Note: the PDK is modified. The flow below ran on IHP SG13G2 with a modified .lib file, in which the cells' delays, pin capacitances and power were randomly rescaled. The results are therefore not those of the original IHP SG13G2. The other PDK files (.lef, .gds, wire RC) are unchanged.

File: src/rtl/key_pkg.sv
// Shared constants for the key reader: field offsets inside the IN status word.
package key_pkg;
  localparam int MAX_KEYS  = 8;
  localparam int LEVEL_LSB = 0;
  localparam int PEND_LSB  = 8;
  localparam int OVF_LSB   = 16;
endpackage

File: src/rtl/key_debounce.sv
// One key: synchroniser with polarity normalisation, debounce counter,
// stable level and auto-repeat hold/period counters.
module key_debounce #(
  parameter int ACTIVE_LOW      = 1,
  parameter int DEBOUNCE_CYCLES = 250000,
  parameter int REPEAT_DELAY    = 25000000,
  parameter int REPEAT_PERIOD   = 5000000
) (
  input  logic clk,
  input  logic rst_n,
  input  logic key_raw,
  output logic level,
  output logic key_event
);
  localparam logic INVERT   = (ACTIVE_LOW != 0);
  localparam int   DB_W     = (DEBOUNCE_CYCLES > 1) ? $clog2(DEBOUNCE_CYCLES) : 1;
  localparam int   HOLD_LIM = (REPEAT_DELAY > 0) ? REPEAT_DELAY : 1;
  localparam int   HOLD_W   = $clog2(HOLD_LIM + 1);
  localparam int   PER_W    = (REPEAT_PERIOD > 1) ? $clog2(REPEAT_PERIOD) : 1;

  localparam logic [DB_W-1:0]   DB_LAST   = DB_W'(DEBOUNCE_CYCLES - 1);
  localparam logic [HOLD_W-1:0] HOLD_LAST = HOLD_W'(HOLD_LIM - 1);
  localparam logic [HOLD_W-1:0] HOLD_FULL = HOLD_W'(HOLD_LIM);
  localparam logic [PER_W-1:0]  PER_LAST  = PER_W'(REPEAT_PERIOD - 1);

  logic            sync_a, sync_b, pressed;
  logic [DB_W-1:0] db_cnt;
  logic            differ, accept, rise, fall, repeat_evt;

  assign differ    = (pressed != level);
  assign accept    = differ && (db_cnt == DB_LAST);
  assign rise      = accept && pressed;
  assign fall      = accept && !pressed;
  assign key_event = rise || repeat_evt;

  // Normalise polarity before the chain so reset (all zero) means released.
  always_ff @(posedge clk or negedge rst_n) begin
    if (!rst_n) begin
      sync_a  <= 1'b0;
      sync_b  <= 1'b0;
      pressed <= 1'b0;
    end else begin
      sync_a  <= key_raw ^ INVERT;
      sync_b  <= sync_a;
      pressed <= sync_b;
    end
  end

  // Accept a new level only after it has differed for DEBOUNCE_CYCLES cycles.
  always_ff @(posedge clk or negedge rst_n) begin
    if (!rst_n) begin
      level  <= 1'b0;
      db_cnt <= '0;
    end else if (accept) begin
      level  <= pressed;
      db_cnt <= '0;
    end else if (differ) begin
      db_cnt <= db_cnt + DB_W'(1);
    end else begin
      db_cnt <= '0;
    end
  end

  generate
    if (REPEAT_DELAY > 0) begin : g_repeat
      logic [HOLD_W-1:0] hold_cnt;
      logic [PER_W-1:0]  per_cnt;

      assign repeat_evt = level &&
                          ((hold_cnt == HOLD_LAST) ||
                           ((hold_cnt == HOLD_FULL) && (per_cnt == PER_LAST)));

      // Hold counter saturates at the delay, then the period counter cycles.
      always_ff @(posedge clk or negedge rst_n) begin
        if (!rst_n) begin
          hold_cnt <= '0;
          per_cnt  <= '0;
        end else if (!level || fall) begin
          hold_cnt <= '0;
          per_cnt  <= '0;
        end else if (hold_cnt != HOLD_FULL) begin
          hold_cnt <= hold_cnt + HOLD_W'(1);
          per_cnt  <= '0;
        end else if (per_cnt == PER_LAST) begin
          per_cnt  <= '0;
        end else begin
          per_cnt  <= per_cnt + PER_W'(1);
        end
      end
    end else begin : g_no_repeat
      assign repeat_evt = 1'b0;
    end
  endgenerate
endmodule

File: src/rtl/key_reader.sv
// Key input peripheral: debounced levels, sticky press flags with overflow,
// masked acknowledge, and a registered 32-bit status word for the core.
module key_reader
  import key_pkg::*;
#(
  parameter int N_KEYS          = 4,
  parameter int ACTIVE_LOW      = 1,
  parameter int DEBOUNCE_CYCLES = 250000,
  parameter int REPEAT_DELAY    = 25000000,
  parameter int REPEAT_PERIOD   = 5000000
) (
  input  logic              CLK,
  input  logic              RST_N,
  input  logic [N_KEYS-1:0] KEYS,
  input  logic              ACK,
  input  logic [N_KEYS-1:0] ACK_MASK,
  output logic [31:0]       IN,
  output logic              EVENT
);
  logic [N_KEYS-1:0] level, key_evt, pend, ovf, ack_vec;
  logic [31:0]       word;

  for (genvar i = 0; i < N_KEYS; i++) begin : g_key
    key_debounce #(
      .ACTIVE_LOW     (ACTIVE_LOW),
      .DEBOUNCE_CYCLES(DEBOUNCE_CYCLES),
      .REPEAT_DELAY   (REPEAT_DELAY),
      .REPEAT_PERIOD  (REPEAT_PERIOD)
    ) u_debounce (
      .clk      (CLK),
      .rst_n    (RST_N),
      .key_raw  (KEYS[i]),
      .level    (level[i]),
      .key_event(key_evt[i])
    );
  end

  assign ack_vec = ACK ? ACK_MASK : '0;

  // Events set pending (overflow if already pending); a same-cycle event beats ACK.
  always_ff @(posedge CLK or negedge RST_N) begin
    if (!RST_N) begin
      pend <= '0;
      ovf  <= '0;
    end else begin
      pend <= key_evt | (pend & ~ack_vec);
      ovf  <= ~ack_vec & (ovf | (key_evt & pend));
    end
  end

  // Assemble the status word; unused key positions and the top byte stay zero.
  always_comb begin
    word = '0;
    word[LEVEL_LSB +: N_KEYS] = level;
    word[PEND_LSB  +: N_KEYS] = pend;
    word[OVF_LSB   +: N_KEYS] = ovf;
  end

  // Output register stage for the core's IN port and the event line.
  always_ff @(posedge CLK or negedge RST_N) begin
    if (!RST_N) begin
      IN    <= 32'h0;
      EVENT <= 1'b0;
    end else begin
      IN    <= word;
      EVENT <= |pend;
    end
  end
endmodule

File: config.mk
export PLATFORM = ihp-sg13g2
export DESIGN_NAME = key_reader
export DESIGN_NICKNAME = d
export VERILOG_FILES = /design/src/rtl/key_pkg.sv /design/src/rtl/key_debounce.sv /design/src/rtl/key_reader.sv
export SDC_FILE = /design/constraint.sdc
export NUM_CORES = 1
export LEC_CHECK = 0
export BUFFER_PORTS_ARGS = -buffer_cell sg13g2_buf_2
export CAP_MARGIN = 5
export CORE_AREA = 20 20 296 299
export CTS_BUF_LIST = sg13g2_buf_4
export CTS_CLUSTER_DIAMETER = 50
export CTS_CLUSTER_SIZE = 4
export DETAILED_ROUTE_END_ITERATION = 16
export DIE_AREA = 0 0 316 319
export GPL_TIMING_DRIVEN = 0
export LIB_FILES = /design/modified/sg13g2_stdcell_typ_1p20V_25C.lib
export SLEW_MARGIN = 20
export SYNTH_ARGS = -nofsm -noshare
export SYNTH_HDL_FRONTEND = slang
export SYNTH_HIERARCHICAL = 1
export SYNTH_SLANG_ARGS = --single-unit
File: constraint.sdc
create_clock -name CLK -period 2.1 [get_ports CLK]
set_input_delay 0.21 -clock CLK [delete_from_list [all_inputs] [get_ports CLK]]
set_output_delay 0.21 -clock CLK [all_outputs]
set_load 0.1 [all_outputs]
File: ihp-sg13g2_excerpts/config.mk
# Some lines of ihp-sg13g2/config.mk
# The design's config.mk overrides what is set with ?=.
export DONT_USE_CELLS += \
sg13g2_lgcp_1 \
sg13g2_sighold \
sg13g2_slgcp_1 \
sg13g2_dfrbp_2
export IO_PLACER_V ?= Metal2
export IO_PLACER_H ?= Metal3
export MIN_ROUTING_LAYER    ?= Metal2
export MAX_ROUTING_LAYER    ?= Metal5
File: ihp-sg13g2_excerpts/tech.lef
# Some lines of ihp-sg13g2/lef/sg13g2_tech.lef
LAYER Metal2
  TYPE ROUTING ;
  DIRECTION VERTICAL ;
  PITCH 0.48 ;
  WIDTH 0.20 ;
END Metal2
LAYER Metal3
  TYPE ROUTING ;
  DIRECTION HORIZONTAL ;
  PITCH 0.42 ;
  WIDTH 0.20 ;
END Metal3
LAYER Metal4
  TYPE ROUTING ;
  DIRECTION VERTICAL ;
  PITCH 0.48 ;
  WIDTH 0.20 ;
END Metal4
LAYER Metal5
  TYPE ROUTING ;
  DIRECTION HORIZONTAL ;
  PITCH 0.42 ;
  WIDTH 0.20 ;
END Metal5
# Some lines of ihp-sg13g2/lef/sg13g2_stdcell.lef
SITE CoreSite
  CLASS CORE ;
  SIZE 0.48 BY 3.78 ;
END CoreSite
File: ihp-sg13g2_excerpts/setRC.tcl
# Some lines of ihp-sg13g2/setRC.tcl
# kohm/um and pF/um, for estimates until the routed wires are extracted.
set_layer_rc -layer Metal2 -resistance 2.53519E-03 -capacitance 1.69121E-04
set_layer_rc -layer Metal3 -resistance 1.54329E-03 -capacitance 1.82832E-04
set_layer_rc -layer Metal4 -resistance 6.31424E-04 -capacitance 1.66454E-04
set_layer_rc -layer Metal5 -resistance 6.84051E-04 -capacitance 8.57431E-05
set_wire_rc -signal -resistance 2.07259E-03 -capacitance 1.73072E-04
set_wire_rc -clock -resistance 2.48603E-03 -capacitance 1.44812E-04
File: ihp-sg13g2_excerpts/modified/cells.lib
/* modified .lib (not the original values) */
/* Excerpt of the modified library that the flow read. It holds, for a selection of cell families,
   the type with the most instances after synthesis. It also covers part of the worst setup path
   after layout. Delay tables are given for some arcs of that path, cut to the rows and columns near
   its slews and loads. The other tables are samples, cut to their first index points. Everything
   else is left out. */
/* /design/modified/sg13g2_stdcell_typ_1p20V_25C.lib (modified) */
library (sg13g2_stdcell_typ_1p20V_25C) {
  delay_model : table_lookup;
  capacitive_load_unit (1,pf);
  leakage_power_unit : "1pW";
  time_unit : "1ns";
  voltage_unit : "1V";
  input_threshold_pct_fall : 50;
  input_threshold_pct_rise : 50;
  nom_voltage : 1.2;
  output_threshold_pct_fall : 50;
  output_threshold_pct_rise : 50;
  slew_lower_threshold_pct_fall : 20;
  slew_lower_threshold_pct_rise : 20;
  slew_upper_threshold_pct_fall : 80;
  slew_upper_threshold_pct_rise : 80;
  power_lut_template (POWER_7x7ds1) {
    variable_1 : input_transition_time;
    variable_2 : total_output_net_capacitance;
  }
  lu_table_template (TIMING_DELAY_7x7ds1) {
    variable_1 : input_net_transition;
    variable_2 : total_output_net_capacitance;
  }
  power_lut_template (passive_POWER_7x1ds1) {
    variable_1 : input_transition_time;
  }
  cell (sg13g2_a21oi_1) {
    area : 9.072;
    cell_leakage_power : 178.584;
    pin (Y) {
      direction : "output";
      function : "!((A1*A2)+B1)";
    }
    pin (A1) {
      direction : "input";
      capacitance : 0.00250155;
      rise_capacitance : 0.00247831;
      fall_capacitance : 0.00252479;
    }
    pin (A2) {
      direction : "input";
      capacitance : 0.00253108;
      rise_capacitance : 0.00256953;
      fall_capacitance : 0.00249262;
    }
    pin (B1) {
      direction : "input";
      capacitance : 0.00238898;
      rise_capacitance : 0.0024475;
      fall_capacitance : 0.00233047;
    }
  }
  cell (sg13g2_a21oi_2) {
    area : 14.5152;
    pin (Y) {
      direction : "output";
      function : "!((A1*A2)+B1)";
      timing () {
        related_pin : "A1";
        timing_sense : negative_unate;
        timing_type : combinational;
        cell_fall (TIMING_DELAY_7x7ds1) {
          index_1 ("0.0966, 0.174");
          index_2 ("0.001, 0.0468");
          values ( \
            "0.0669101, 0.184443", \
            "0.0846986, 0.223113" \
          );
        }
      }
    }
    pin (A1) {
      direction : "input";
      capacitance : 0.00482482;
      rise_capacitance : 0.00477923;
      fall_capacitance : 0.00487041;
    }
    pin (A2) {
      direction : "input";
      capacitance : 0.00504663;
      rise_capacitance : 0.00512223;
      fall_capacitance : 0.00497104;
    }
    pin (B1) {
      direction : "input";
      capacitance : 0.00468129;
      rise_capacitance : 0.00479877;
      fall_capacitance : 0.0045638;
    }
  }
  cell (sg13g2_and4_1) {
    area : 14.5152;
    cell_leakage_power : 238.497;
    pin (X) {
      direction : "output";
      function : "(A*B*C*D)";
    }
    pin (A) {
      direction : "input";
      capacitance : 0.00260675;
      rise_capacitance : 0.00259204;
      fall_capacitance : 0.00262145;
    }
    pin (B) {
      direction : "input";
      capacitance : 0.00274537;
      rise_capacitance : 0.00278329;
      fall_capacitance : 0.00270744;
    }
    pin (C) {
      direction : "input";
      capacitance : 0.00274031;
      rise_capacitance : 0.00278847;
      fall_capacitance : 0.00269215;
    }
    pin (D) {
      direction : "input";
      capacitance : 0.00274907;
      rise_capacitance : 0.00280761;
      fall_capacitance : 0.00269051;
    }
  }
  cell (sg13g2_and4_2) {
    area : 16.3296;
    pin (X) {
      direction : "output";
      function : "(A*B*C*D)";
      timing () {
        related_pin : "B";
        timing_sense : positive_unate;
        timing_type : combinational;
        cell_rise (TIMING_DELAY_7x7ds1) {
          index_1 ("0.174, 0.3294");
          index_2 ("0.001, 0.0468");
          values ( \
            "0.385633, 0.56767", \
            "0.462824, 0.650505" \
          );
        }
      }
    }
    pin (A) {
      direction : "input";
      capacitance : 0.00261104;
      rise_capacitance : 0.00260145;
      fall_capacitance : 0.00262064;
    }
    pin (B) {
      direction : "input";
      capacitance : 0.00274184;
      rise_capacitance : 0.00278489;
      fall_capacitance : 0.00269879;
    }
    pin (C) {
      direction : "input";
      capacitance : 0.00273943;
      rise_capacitance : 0.00279267;
      fall_capacitance : 0.00268619;
    }
    pin (D) {
      direction : "input";
      capacitance : 0.00274681;
      rise_capacitance : 0.0028104;
      fall_capacitance : 0.00268322;
    }
  }
  cell (sg13g2_buf_1) {
    area : 7.2576;
    cell_leakage_power : 189.745;
    pin (X) {
      direction : "output";
      function : "A";
    }
    pin (A) {
      direction : "input";
      capacitance : 0.00239919;
      rise_capacitance : 0.00243029;
      fall_capacitance : 0.00236809;
    }
  }
  cell (sg13g2_buf_2) {
    area : 9.072;
    pin (X) {
      direction : "output";
      function : "A";
      timing () {
        related_pin : "A";
        timing_sense : positive_unate;
        timing_type : combinational;
        cell_rise (TIMING_DELAY_7x7ds1) {
          index_1 ("0.0186, 0.0966, 0.174");
          index_2 ("0.001, 0.0468, 0.078");
          values ( \
            "0.0734495, 0.165325, 0.222657", \
            "0.122496, 0.215787, 0.273056", \
            "0.15423, 0.249462, 0.306819" \
          );
        }
      }
    }
    pin (A) {
      direction : "input";
      capacitance : 0.00277642;
      rise_capacitance : 0.00282278;
      fall_capacitance : 0.00273005;
    }
  }
  cell (sg13g2_dfrbpq_1) {
    area : 48.9888;
    cell_leakage_power : 939.349;
    pin (Q) {
      direction : "output";
      function : "IQ";
    }
    pin (CLK) {
      direction : "input";
      capacitance : 0.00229883;
      rise_capacitance : 0.00246456;
      fall_capacitance : 0.00210549;
      internal_power () {
        rise_power (passive_POWER_7x1ds1) {
          index_1 ("0.0186, 0.0966");
          values ( \
            "0.00839557, 0.00810198" \
          );
        }
      }
    }
    pin (D) {
      direction : "input";
      capacitance : 0.00117828;
      rise_capacitance : 0.00116991;
      fall_capacitance : 0.00118667;
    }
    pin (RESET_B) {
      direction : "input";
      capacitance : 0.00422193;
      rise_capacitance : 0.00423017;
      fall_capacitance : 0.00421506;
    }
    ff (IQ,IQN) {
      clear : "RESET_B'";
      clocked_on : "CLK";
      next_state : "D";
    }
  }
  cell (sg13g2_dfrbpq_2) {
    area : 50.8032;
    pin (Q) {
      direction : "output";
      function : "IQ";
      timing () {
        related_pin : "CLK";
        timing_sense : non_unate;
        timing_type : rising_edge;
        cell_rise (TIMING_DELAY_7x7ds1) {
          index_1 ("0.0186, 0.0966, 0.174");
          index_2 ("0.001, 0.0468");
          values ( \
            "0.256243, 0.366045", \
            "0.313693, 0.423481", \
            "0.352994, 0.462758" \
          );
        }
      }
    }
    pin (CLK) {
      direction : "input";
      capacitance : 0.00230662;
      rise_capacitance : 0.00247263;
      fall_capacitance : 0.00211294;
    }
    pin (D) {
      direction : "input";
      capacitance : 0.00118132;
      rise_capacitance : 0.00117306;
      fall_capacitance : 0.00118959;
    }
    pin (RESET_B) {
      direction : "input";
      capacitance : 0.0042585;
      rise_capacitance : 0.0042671;
      fall_capacitance : 0.00425133;
    }
    ff (IQ,IQN) {
      clear : "RESET_B'";
      clocked_on : "CLK";
      next_state : "D";
    }
  }
  cell (sg13g2_inv_1) {
    area : 5.4432;
    cell_leakage_power : 104.585;
    pin (Y) {
      direction : "output";
      function : "!(A)";
      timing () {
        related_pin : "A";
        timing_sense : negative_unate;
        timing_type : combinational;
        cell_rise (TIMING_DELAY_7x7ds1) {
          index_1 ("0.0186, 0.0966");
          index_2 ("0.001, 0.0234, 0.039");
          values ( \
            "0.0217986, 0.0899907, 0.135825", \
            "0.0422234, 0.135022, 0.182683" \
          );
        }
      }
    }
    pin (A) {
      direction : "input";
      capacitance : 0.00263805;
      rise_capacitance : 0.00268566;
      fall_capacitance : 0.00259045;
    }
  }
  cell (sg13g2_mux2_1) {
    area : 18.144;
    cell_leakage_power : 603.531;
    pin (X) {
      direction : "output";
      function : "(!S*A0)+(S*A1)";
      timing () {
        related_pin : "A0";
        timing_sense : positive_unate;
        timing_type : combinational;
        cell_rise (TIMING_DELAY_7x7ds1) {
          index_1 ("0.0186, 0.0966, 0.174");
          index_2 ("0.001, 0.0234");
          values ( \
            "0.152414, 0.288655", \
            "0.220927, 0.35781", \
            "0.26755, 0.406155" \
          );
        }
      }
    }
    pin (A0) {
      direction : "input";
      capacitance : 0.00278055;
      rise_capacitance : 0.00282301;
      fall_capacitance : 0.00273808;
    }
    pin (A1) {
      direction : "input";
      capacitance : 0.00288461;
      rise_capacitance : 0.0029269;
      fall_capacitance : 0.00284232;
    }
    pin (S) {
      direction : "input";
      capacitance : 0.00505031;
      rise_capacitance : 0.00509659;
      fall_capacitance : 0.00500403;
    }
  }
  cell (sg13g2_nand3_1) {
    area : 9.072;
    cell_leakage_power : 117.699;
    pin (Y) {
      direction : "output";
      function : "!(A*B*C)";
    }
    pin (A) {
      direction : "input";
      capacitance : 0.0025342;
      rise_capacitance : 0.00256585;
      fall_capacitance : 0.00250254;
    }
    pin (B) {
      direction : "input";
      capacitance : 0.00264835;
      rise_capacitance : 0.00274112;
      fall_capacitance : 0.00255558;
    }
    pin (C) {
      direction : "input";
      capacitance : 0.00262167;
      rise_capacitance : 0.00272822;
      fall_capacitance : 0.00251512;
    }
  }
  cell (sg13g2_nand4_1) {
    area : 10.8864;
    pin (Y) {
      direction : "output";
      function : "!(A*B*C*D)";
      timing () {
        related_pin : "D";
        timing_sense : negative_unate;
        timing_type : combinational;
        cell_fall (TIMING_DELAY_7x7ds1) {
          index_1 ("0.0186, 0.0966");
          index_2 ("0.001, 0.0234");
          values ( \
            "0.085445, 0.268717", \
            "0.112058, 0.298685" \
          );
        }
      }
    }
    pin (A) {
      direction : "input";
      capacitance : 0.00252651;
      rise_capacitance : 0.00255417;
      fall_capacitance : 0.00249883;
    }
    pin (B) {
      direction : "input";
      capacitance : 0.0026491;
      rise_capacitance : 0.00273414;
      fall_capacitance : 0.00256405;
    }
    pin (C) {
      direction : "input";
      capacitance : 0.00266558;
      rise_capacitance : 0.00276181;
      fall_capacitance : 0.00256935;
    }
    pin (D) {
      direction : "input";
      capacitance : 0.00263942;
      rise_capacitance : 0.00274672;
      fall_capacitance : 0.00253213;
    }
  }
  cell (sg13g2_nor2_1) {
    area : 7.2576;
    cell_leakage_power : 202.333;
    pin (Y) {
      direction : "output";
      function : "!(A+B)";
      internal_power () {
        related_pin : "B";
        rise_power (POWER_7x7ds1) {
          index_1 ("0.0186, 0.0966");
          index_2 ("0.001, 0.0234, 0.039");
          values ( \
            "0.0015888, 0.00188597, 0.00188775", \
            "0.00152947, 0.00170581, 0.00173107" \
          );
        }
      }
    }
    pin (A) {
      direction : "input";
      capacitance : 0.00270621;
      rise_capacitance : 0.00268084;
      fall_capacitance : 0.00273157;
    }
    pin (B) {
      direction : "input";
      capacitance : 0.00259796;
      rise_capacitance : 0.00266357;
      fall_capacitance : 0.00253235;
    }
  }
  cell (sg13g2_nor4_2) {
    area : 21.7728;
    pin (Y) {
      direction : "output";
      function : "!(A+B+C+D)";
      timing () {
        related_pin : "C";
        timing_sense : negative_unate;
        timing_type : combinational;
        cell_rise (TIMING_DELAY_7x7ds1) {
          index_1 ("0.0186, 0.0966, 0.174, 0.3294");
          index_2 ("0.001, 0.0468");
          values ( \
            "0.151873, 0.6084", \
            "0.191174, 0.651764", \
            "0.217593, 0.692082", \
            "0.255486, 0.773777" \
          );
        }
      }
    }
    pin (A) {
      direction : "input";
      capacitance : 0.0051254;
      rise_capacitance : 0.00506619;
      fall_capacitance : 0.00518461;
    }
    pin (B) {
      direction : "input";
      capacitance : 0.00508827;
      rise_capacitance : 0.00507283;
      fall_capacitance : 0.00510371;
    }
    pin (C) {
      direction : "input";
      capacitance : 0.00504813;
      rise_capacitance : 0.00507313;
      fall_capacitance : 0.00502313;
    }
    pin (D) {
      direction : "input";
      capacitance : 0.00492523;
      rise_capacitance : 0.00508963;
      fall_capacitance : 0.00476084;
    }
  }
  cell (sg13g2_o21ai_1) {
    area : 9.072;
    cell_leakage_power : 259.612;
    pin (Y) {
      direction : "output";
      function : "!((A1+A2)*B1)";
      timing () {
        related_pin : "A1";
        timing_sense : negative_unate;
        timing_type : combinational;
        cell_rise (TIMING_DELAY_7x7ds1) {
          index_1 ("0.0186, 0.0966");
          index_2 ("0.001, 0.0234");
          values ( \
            "0.125662, 0.420419", \
            "0.179255, 0.48134" \
          );
        }
      }
    }
    pin (A1) {
      direction : "input";
      capacitance : 0.00380985;
      rise_capacitance : 0.00391452;
      fall_capacitance : 0.00370518;
    }
    pin (A2) {
      direction : "input";
      capacitance : 0.00377488;
      rise_capacitance : 0.00398612;
      fall_capacitance : 0.00356364;
    }
    pin (B1) {
      direction : "input";
      capacitance : 0.00362688;
      rise_capacitance : 0.00372857;
      fall_capacitance : 0.00352519;
    }
  }
  cell (sg13g2_or4_1) {
    area : 14.5152;
    cell_leakage_power : 234.566;
    pin (X) {
      direction : "output";
      function : "(A+B+C+D)";
      timing () {
        related_pin : "A";
        timing_sense : positive_unate;
        timing_type : combinational;
        cell_rise (TIMING_DELAY_7x7ds1) {
          index_1 ("0.0186, 0.0966, 0.174");
          index_2 ("0.001, 0.0234");
          values ( \
            "0.0979475, 0.198927", \
            "0.160414, 0.261171", \
            "0.203579, 0.306127" \
          );
        }
      }
    }
    pin (A) {
      direction : "input";
      capacitance : 0.00258785;
      rise_capacitance : 0.00260102;
      fall_capacitance : 0.00257468;
    }
    pin (B) {
      direction : "input";
      capacitance : 0.00249715;
      rise_capacitance : 0.00253225;
      fall_capacitance : 0.00246206;
    }
    pin (C) {
      direction : "input";
      capacitance : 0.00246439;
      rise_capacitance : 0.00251537;
      fall_capacitance : 0.00241342;
    }
    pin (D) {
      direction : "input";
      capacitance : 0.00238229;
      rise_capacitance : 0.00248657;
      fall_capacitance : 0.00227801;
    }
  }
  cell (sg13g2_tielo) {
    area : 7.2576;
    cell_leakage_power : 143.463;
    pin (L_LO) {
      direction : "output";
      function : "0";
    }
  }
  cell (sg13g2_xor2_1) {
    area : 14.5152;
    cell_leakage_power : 223.629;
    pin (X) {
      direction : "output";
      function : "(A^B)";
      timing () {
        related_pin : "A";
        timing_sense : non_unate;
        timing_type : combinational;
        cell_rise (TIMING_DELAY_7x7ds1) {
          index_1 ("0.0186, 0.0966");
          index_2 ("0.001, 0.0234");
          values ( \
            "0.073995, 0.24024", \
            "0.110048, 0.281946" \
          );
        }
      }
      internal_power () {
        related_pin : "B";
        rise_power (POWER_7x7ds1) {
          index_1 ("0.0186, 0.0966, 0.174");
          index_2 ("0.001, 0.0234");
          values ( \
            "0.00630832, 0.00593661", \
            "0.00568967, 0.00564039", \
            "0.00555149, 0.0055703" \
          );
        }
      }
    }
    pin (A) {
      direction : "input";
      capacitance : 0.00511329;
      rise_capacitance : 0.00517415;
      fall_capacitance : 0.00505242;
    }
    pin (B) {
      direction : "input";
      capacitance : 0.00457069;
      rise_capacitance : 0.00464293;
      fall_capacitance : 0.00449846;
    }
  }
}
The following results are with the modified .lib, not the original.
### After elaboration in Yosys (flattened, before gate mapping)

Index checks and enable logic that the tools add are counted.

* flip-flop bits (word level): 301
* bits of input ports: 11
* output and inout bits: 33
* word-level logic and storage cells: 152

* add/subtract/negate cells: 12
* eq/ne operators: 24
* mux-type cells: 29
* bitwise gates (word level): 10
* reduce and logical (&&, ||, !) cells: 45

Operators by type and width (count)
* 2-to-1 mux 23 bit: 12
* equality test 25 bit, second input constant: 8
* 2-to-1 mux 25 bit: 8
* 2-to-1 mux 18 bit: 8
* adder 25 x 1 -> 25 bit, second input constant: 4
* inequality test 25 bit, second input constant: 4
* adder 23 x 1 -> 23 bit, second input constant: 4
* equality test 23 bit, second input constant: 4
* adder 18 x 1 -> 18 bit, second input constant: 4
* equality test 18 bit, second input constant: 4
* logical AND 1 bit: 20
* bitwise AND 4 bit: 3
* logical OR 1 bit: 12
* logical NOT 1 bit: 8
* bitwise OR 4 bit: 2
* nonzero test 2 bit: 4
* 2-to-1 mux 4 bit: 1
* inequality test 1 bit: 4
* NOT 1 bit: 4
* NOT 4 bit: 1
* OR reduction 4 bit: 1

### Logic depth before layout (Yosys ltp)

* depth in word-level cells: 8
* gate-level depth with buffers: 7
* gate-level depth less buffers: 7

### By module

Netlist, hierarchy kept.

Modules (own cells, without submodules)
* key_debounce: instances 4, cells an instance 342, area each 6243.4 µm², sequential area each 3429.2 µm²
* key_reader: instances 1, cells an instance 59, area each 1348.1 µm², sequential area each 1028.8 µm²

### Worst setup path after synthesis

OpenSTA, ideal clock, no wires.

* path kind: reg2reg
* start point: register g_key[2].u_debounce.g_repeat.per_cnt[0]
* end point: register ovf[2]
* setup time: 0.190 ns
* arrival time: 1.636 ns
* data required time: 1.910 ns
* slack: 0.274 ns
* stages on the path, launching flop included: 8
* buffers on the path: 0
* period minus slack after synthesis: 1.826 ns
* path through: dfrbpq_1 -> nand4_1 -> nor2_2 -> and4_1 -> a21oi_1 -> o21ai_1 -> a21oi_1 -> a21oi_1

* cells in the longest elaborated chain, start to end: 8

Ends and longest elaborated chain
* from (decl): RTL line key_debounce.sv:67 `logic [PER_W-1:0] per_cnt;`
* from (signal assigned): RTL line key_debounce.sv:87 `per_cnt <= per_cnt + PER_W'(1);`
* equality test 23 bit: RTL line key_debounce.sv:71 `((hold_cnt == HOLD_FULL) && (per_cnt == PER_LAST)));`
* logical AND 1 bit: RTL line key_debounce.sv:71
* logical OR 1 bit: RTL line key_debounce.sv:70 `((hold_cnt == HOLD_LAST) ||`
* logical AND 1 bit: RTL line key_debounce.sv:69 `assign repeat_evt = level &&`
* logical OR 1 bit: RTL line key_debounce.sv:34 `assign key_event = rise || repeat_evt;`
* via key_evt[2]: RTL line key_reader.sv:20 `logic [N_KEYS-1:0] level, key_evt, pend, ovf, ack_vec;`
* bitwise AND 4 bit: RTL line key_reader.sv:47 `ovf <= ~ack_vec & (ovf | (key_evt & pend));`
* bitwise OR 4 bit: RTL line key_reader.sv:47
* bitwise AND 4 bit: RTL line key_reader.sv:47
* to (signal assigned): RTL line key_reader.sv:47
* to (decl): RTL line key_reader.sv:20

The timed path passes the listed nets, and every way through them passes these cells.
A chain may end at the register's enable or synchronous reset.

### Worst setup path after layout

* start point: register g_key[2].u_debounce.g_repeat.per_cnt[19]
* end point: register ovf[2]

The elaborated chain is that of the path after synthesis.

### The excerpt's cells in the synthesized netlist

Instances and area
* dfrbpq_1: count 301, total area 14745.6 µm²
* nor2_1: count 260, total area 1887.0 µm²
* xor2_1: count 152, total area 2206.3 µm²
* nand3_1: count 100, total area 907.2 µm²
* nand4_1: count 76, total area 827.4 µm²
* inv_1: count 44, total area 239.5 µm²
* and4_1: count 32, total area 464.5 µm²
* buf_1: count 28, total area 203.2 µm²
* a21oi_1: count 16, total area 145.2 µm²
* buf_2: count 16, total area 145.2 µm²
* or4_1: count 13, total area 188.7 µm²
* nor4_2: count 4, total area 87.1 µm²
* mux2_1: count 4, total area 72.6 µm²
* o21ai_1: count 4, total area 36.3 µm²
* tielo: count 1, total area 7.3 µm²
* types not in the excerpt (15): count 376, total area 4158.6 µm²
* all cells: count 1427, total area 26321.5 µm²

### Worst setup path after layout, arc by arc

With extracted wires. A load is pins plus wire; the timer also models wire resistance, so a delay can differ from the table's value at that load.

* path kind: reg2reg
* launch clock arrival: 0.5901 ns

Arc by arc
* dfrbpq_2: timing arc CLK to Q, edges rise to rise, wire delay to the input 0.0000 ns, input slew 0.0457 ns, output load 0.0112 pF, cell delay 0.3006 ns, output arrival 0.8907 ns
* nand4_1: timing arc D to Y, edges rise to fall, wire delay to the input 0.0001 ns, input slew 0.0563 ns, output load 0.0113 pF, cell delay 0.1829 ns, output arrival 1.0737 ns
* nor4_2: timing arc C to Y, edges fall to rise, wire delay to the input 0.0001 ns, input slew 0.1606 ns, output load 0.0068 pF, cell delay 0.2726 ns, output arrival 1.3464 ns
* and4_2: timing arc B to X, edges rise to rise, wire delay to the input 0.0001 ns, input slew 0.2149 ns, output load 0.0241 pF, cell delay 0.4981 ns, output arrival 1.8446 ns
* a21oi_2: timing arc A1 to Y, edges rise to fall, wire delay to the input 0.0007 ns, input slew 0.1540 ns, output load 0.0077 pF, cell delay 0.0995 ns, output arrival 1.9448 ns
* o21ai_1: timing arc A1 to Y, edges fall to rise, wire delay to the input 0.0001 ns, input slew 0.0665 ns, output load 0.0046 pF, cell delay 0.2066 ns, output arrival 2.1515 ns
* buf_2: timing arc A to X, edges rise to rise, wire delay to the input 0.0000 ns, input slew 0.1618 ns, output load 0.0198 pF, cell delay 0.1880 ns, output arrival 2.3395 ns
* a21oi_2: timing arc A2 to Y, edges rise to fall, wire delay to the input 0.0006 ns, input slew 0.0715 ns, output load 0.0087 pF, cell delay 0.0809 ns, output arrival 2.4210 ns
* a21oi_2: timing arc B1 to Y, edges fall to rise, wire delay to the input 0.0001 ns, input slew 0.0656 ns, output load 0.0033 pF, cell delay 0.0661 ns, output arrival 2.4873 ns

* arrival time: 2.4873 ns
* data required time: 2.4921 ns
* slack: 0.0048 ns

The following results are with the modified .lib, not the original.
==> flow_summary.toml <==
[status]
status = "complete, but fails checks"
failed_checks = "max-fanout violations"

[power]
clkPwrFrac_pct = 33.2
power_density_nw_per_um2 = 310
p_sw_share_pct = 17.1
finalPower_uw = 9160
p_seq_share_pct = 64.5
switchingPower_uw = 1560
peakVddDrop_v = 0.00520
p_leak_uw = 7.26
power_frac_comb_pct = 2.4
internal-power_uw = 7590

[placement]
dp_hpwl_mm = 27.5
portBuffers = 23
place.gp.congestion = 0.460
placed_area_sq_um = 27200
placedCellCount = 1544

[floorplanning]
core-area_sq_um = 76000
tap_cells = 0
ioPinCount = 44
die_y_microns = 319
fp.dieW_microns = 316
dieArea_sq_um = 101000
initial_core_util_pct = 34.6
num_rows = 73

[sta]
grt_setup_unrepaired = "true"
hold_violations = 0
drv_fanout = 1
worst_pin_slew_ns = 0.572
max_freq_mhz = 477
min_period_over_period_pct = 99.8
slew_headroom_pct = 77.2
fin_worst_skew_ns = 0.0310
setup_viol = 0
drv_slew = 0
period_minus_slack_ns = 2.10

[logic_synthesis]
ys_seq_area_share_pct = 56.0
synth_cell_types = 30
synth.avg_cell_area_sq_um = 18.4
ys.flop_type = "dfrbpq_1"
ys_seq_elements = 301
syn-cell-area_sq_um = 26300
yosys_warnings = 7
netlist_instances = 1427

[global_routing]
grt_usage_pct = 5.05
grt_max_degree = 17
antenna_found_initial = 0
grt_pass1_wl_mm = 64.5
grt_pass1_vias = 10732
grt.overflow.total = 0

[finish]
syn_to_final_growth_pct = 12.3
fillers = 4649
mostFrequentLayoutCells = "dfrbpq_1, nor2_1, buf_1"
num_antenna_cells = 0
final_cells = 1725
final_nets = 1726
final_common_cell = "dfrbpq_1"
fin_area_sq_um = 29600
drive_gt1_share_pct = 15.2

[worst_setup_path]
timing.rr.start = "g_key[2].u_debounce/g_repeat.per_cnt[19]"
crit_required_ns = 2.49
critical_path.startpoint = "g_key[2].u_debounce/g_repeat.per_cnt[19]"
cp-start-kind = "flop"
reg2reg_depth = 8
path_max_fanout = 3
cp-end-kind = "flop"
crit_arrival_ns = 2.49
critical_path_class = "reg -> reg"

[drt]
final_antenna_net_count = 0
wl_per_cell_microns = 23.1
drt_iter0_markers = 391
wirelength_mm = 39.8
num_vias = 10335
vias_per_cell = 5.99
drtPass1Iterations = 4
drc = 0

[cts]
clk_pin_slew_ns = 0.05
cts_max_path_buffers = 3
cts-htree-levels = 4
cts_buffers = 96
clock-sinks = 301
cts_tree = "done"
clk_latency_ns = 0.60
cts_root_buf = "buf_4"

[hold_path]
hp-class = "in -> reg"
holdCritStartpoint = "KEYS[1]"
hold_path_depth = 3

[flow_run]
drv_cap = 0
-- sequential cells by signal, summed over array words and instances, names as in the netlist --
name	count
IN	12
g_key.u_debounce/pressed	4
g_key.u_debounce/g_repeat.hold_cnt	100
g_key.u_debounce/g_repeat.per_cnt	92
ovf	4
g_key.u_debounce/db_cnt	72
g_key.u_debounce/level	4
EVENT	1
pend	4
g_key.u_debounce/sync_a	4
g_key.u_debounce/sync_b	4
-- worst paths after layout --
path,slack (ns),to
max,0.005,ovf[2]
min,0.24,g_key[1].u_debounce/sync_a
max reg2reg,0.005,ovf[2]
min reg2reg,0.30,g_key[2].u_debounce/pressed
max in group asynchronous,0.35,pend[3]
min in group asynchronous,0.40,g_key[0].u_debounce/g_repeat.per_cnt[3]
-- through the flow --
step / hold WS, ns / utilization (%) / setup TNS [ns] / setup slack, ns
3_3_place_gp: 0.288 / 35.1 / -902.69 / -3.07
4_1_cts: 0.204 / 38.2 / 0 / 0.00983
2_1_floorplan: 0.280 / - / 0 / 0.274
5_1_grt: 0.168 / 38.9 / -0.749 / -0.109
3_5_place_dp: 0.285 / 35.8 / -9.14 / -0.576
6_report: 0.235 / 38.9 / 0 / 0.00476
-- area by class of cell --
type | count | area, sq um | share of cell area (%)
flip-flops and latches | 301 | 14800 | 50.0
inverters | 44 | 240 | 0.810
tie cells | 20 | 145 | 0.491
repair buffers | 171 | 1390 | 4.70
plain buffers | 48 | 443 | 1.50
clock inverters | 11 | 67.1 | 0.227
clock buffers | 97 | 1410 | 4.76
multi-input cells | 1033 | 11100 | 37.5
-- layer usage --
metal   GRT usage (%)  part of all wire [%]  wire, microns  vias to the layer above
Metal2           12.3                    56          22100                     4641
Metal3           8.26                    43          17300                       94
Metal5              0                     0              0                        -
Metal4              0                   1.1            426                        0
Metal1              -                     -              -                     5600
-- critical path, cell delays in order, from the launching register on --
cell	delay (ns)
dfrbpq_2	0.30
nand4_1	0.18
nor4_2	0.27
and4_2	0.50
a21oi_2	0.10
o21ai_1	0.21
buf_2	0.19
a21oi_2	0.08
a21oi_2	0.07
-- power by group through the flow --
stage                     clock network, uW  registers (uW)  logic [uW]
after global placement                    0            6050         177
after detailed placement                  0            5980         208
after CTS                              3090            5900         219
after global routing                   3350            5900         240
after floorplan                           0            5980        99.5
final                                  3040            5900         217
-- cells by family after synthesis --
| family | Yosys count | synth area share (%) |
|---|---|---|
| buf+inv | 92 | 2.59 |
| simple gates | 745 | 25.9 |
| compound gates | 28 | 1.08 |
| other cells | 1 | 0.0276 |
| flops | 301 | 56.0 |
| mux | 4 | 0.276 |
| xor+xnor | 256 | 14.1 |
-- synth_stat cells, types with 13 or more instances --
| library cell | instances | area (sq um) |
|---|---|---|
| buf_2 | 16 | 145 |
| nor4_1 | 20 | 218 |
| nor2b_1 | 16 | 145 |
| nor2_1 | 260 | 1890 |
| buf_1 | 28 | 203 |
| or4_1 | 13 | 189 |
| nand3_1 | 100 | 907 |
| nor2_2 | 40 | 435 |
| and2_1 | 16 | 145 |
| inv_1 | 44 | 240 |
| nand2_1 | 76 | 552 |
| dfrbpq_1 | 301 | 14700 |
| nand4_1 | 76 | 827 |
| xnor2_1 | 104 | 1510 |
| xor2_1 | 152 | 2210 |
| and4_1 | 32 | 464 |
| a21oi_1 | 16 | 145 |
| nor3_1 | 44 | 399 |
| nand2b_1 | 16 | 145 |
-- timing repair --
action,4_1_cts,5_1_grt
hold buffers,9,0
setup endpoints to repair,69,94
pin swaps,25,39
resized for setup,15,43
setup buffers,19,46
endpoints found under the hold margin,12,0
Note: power is estimated with default switching activity, not from simulation.
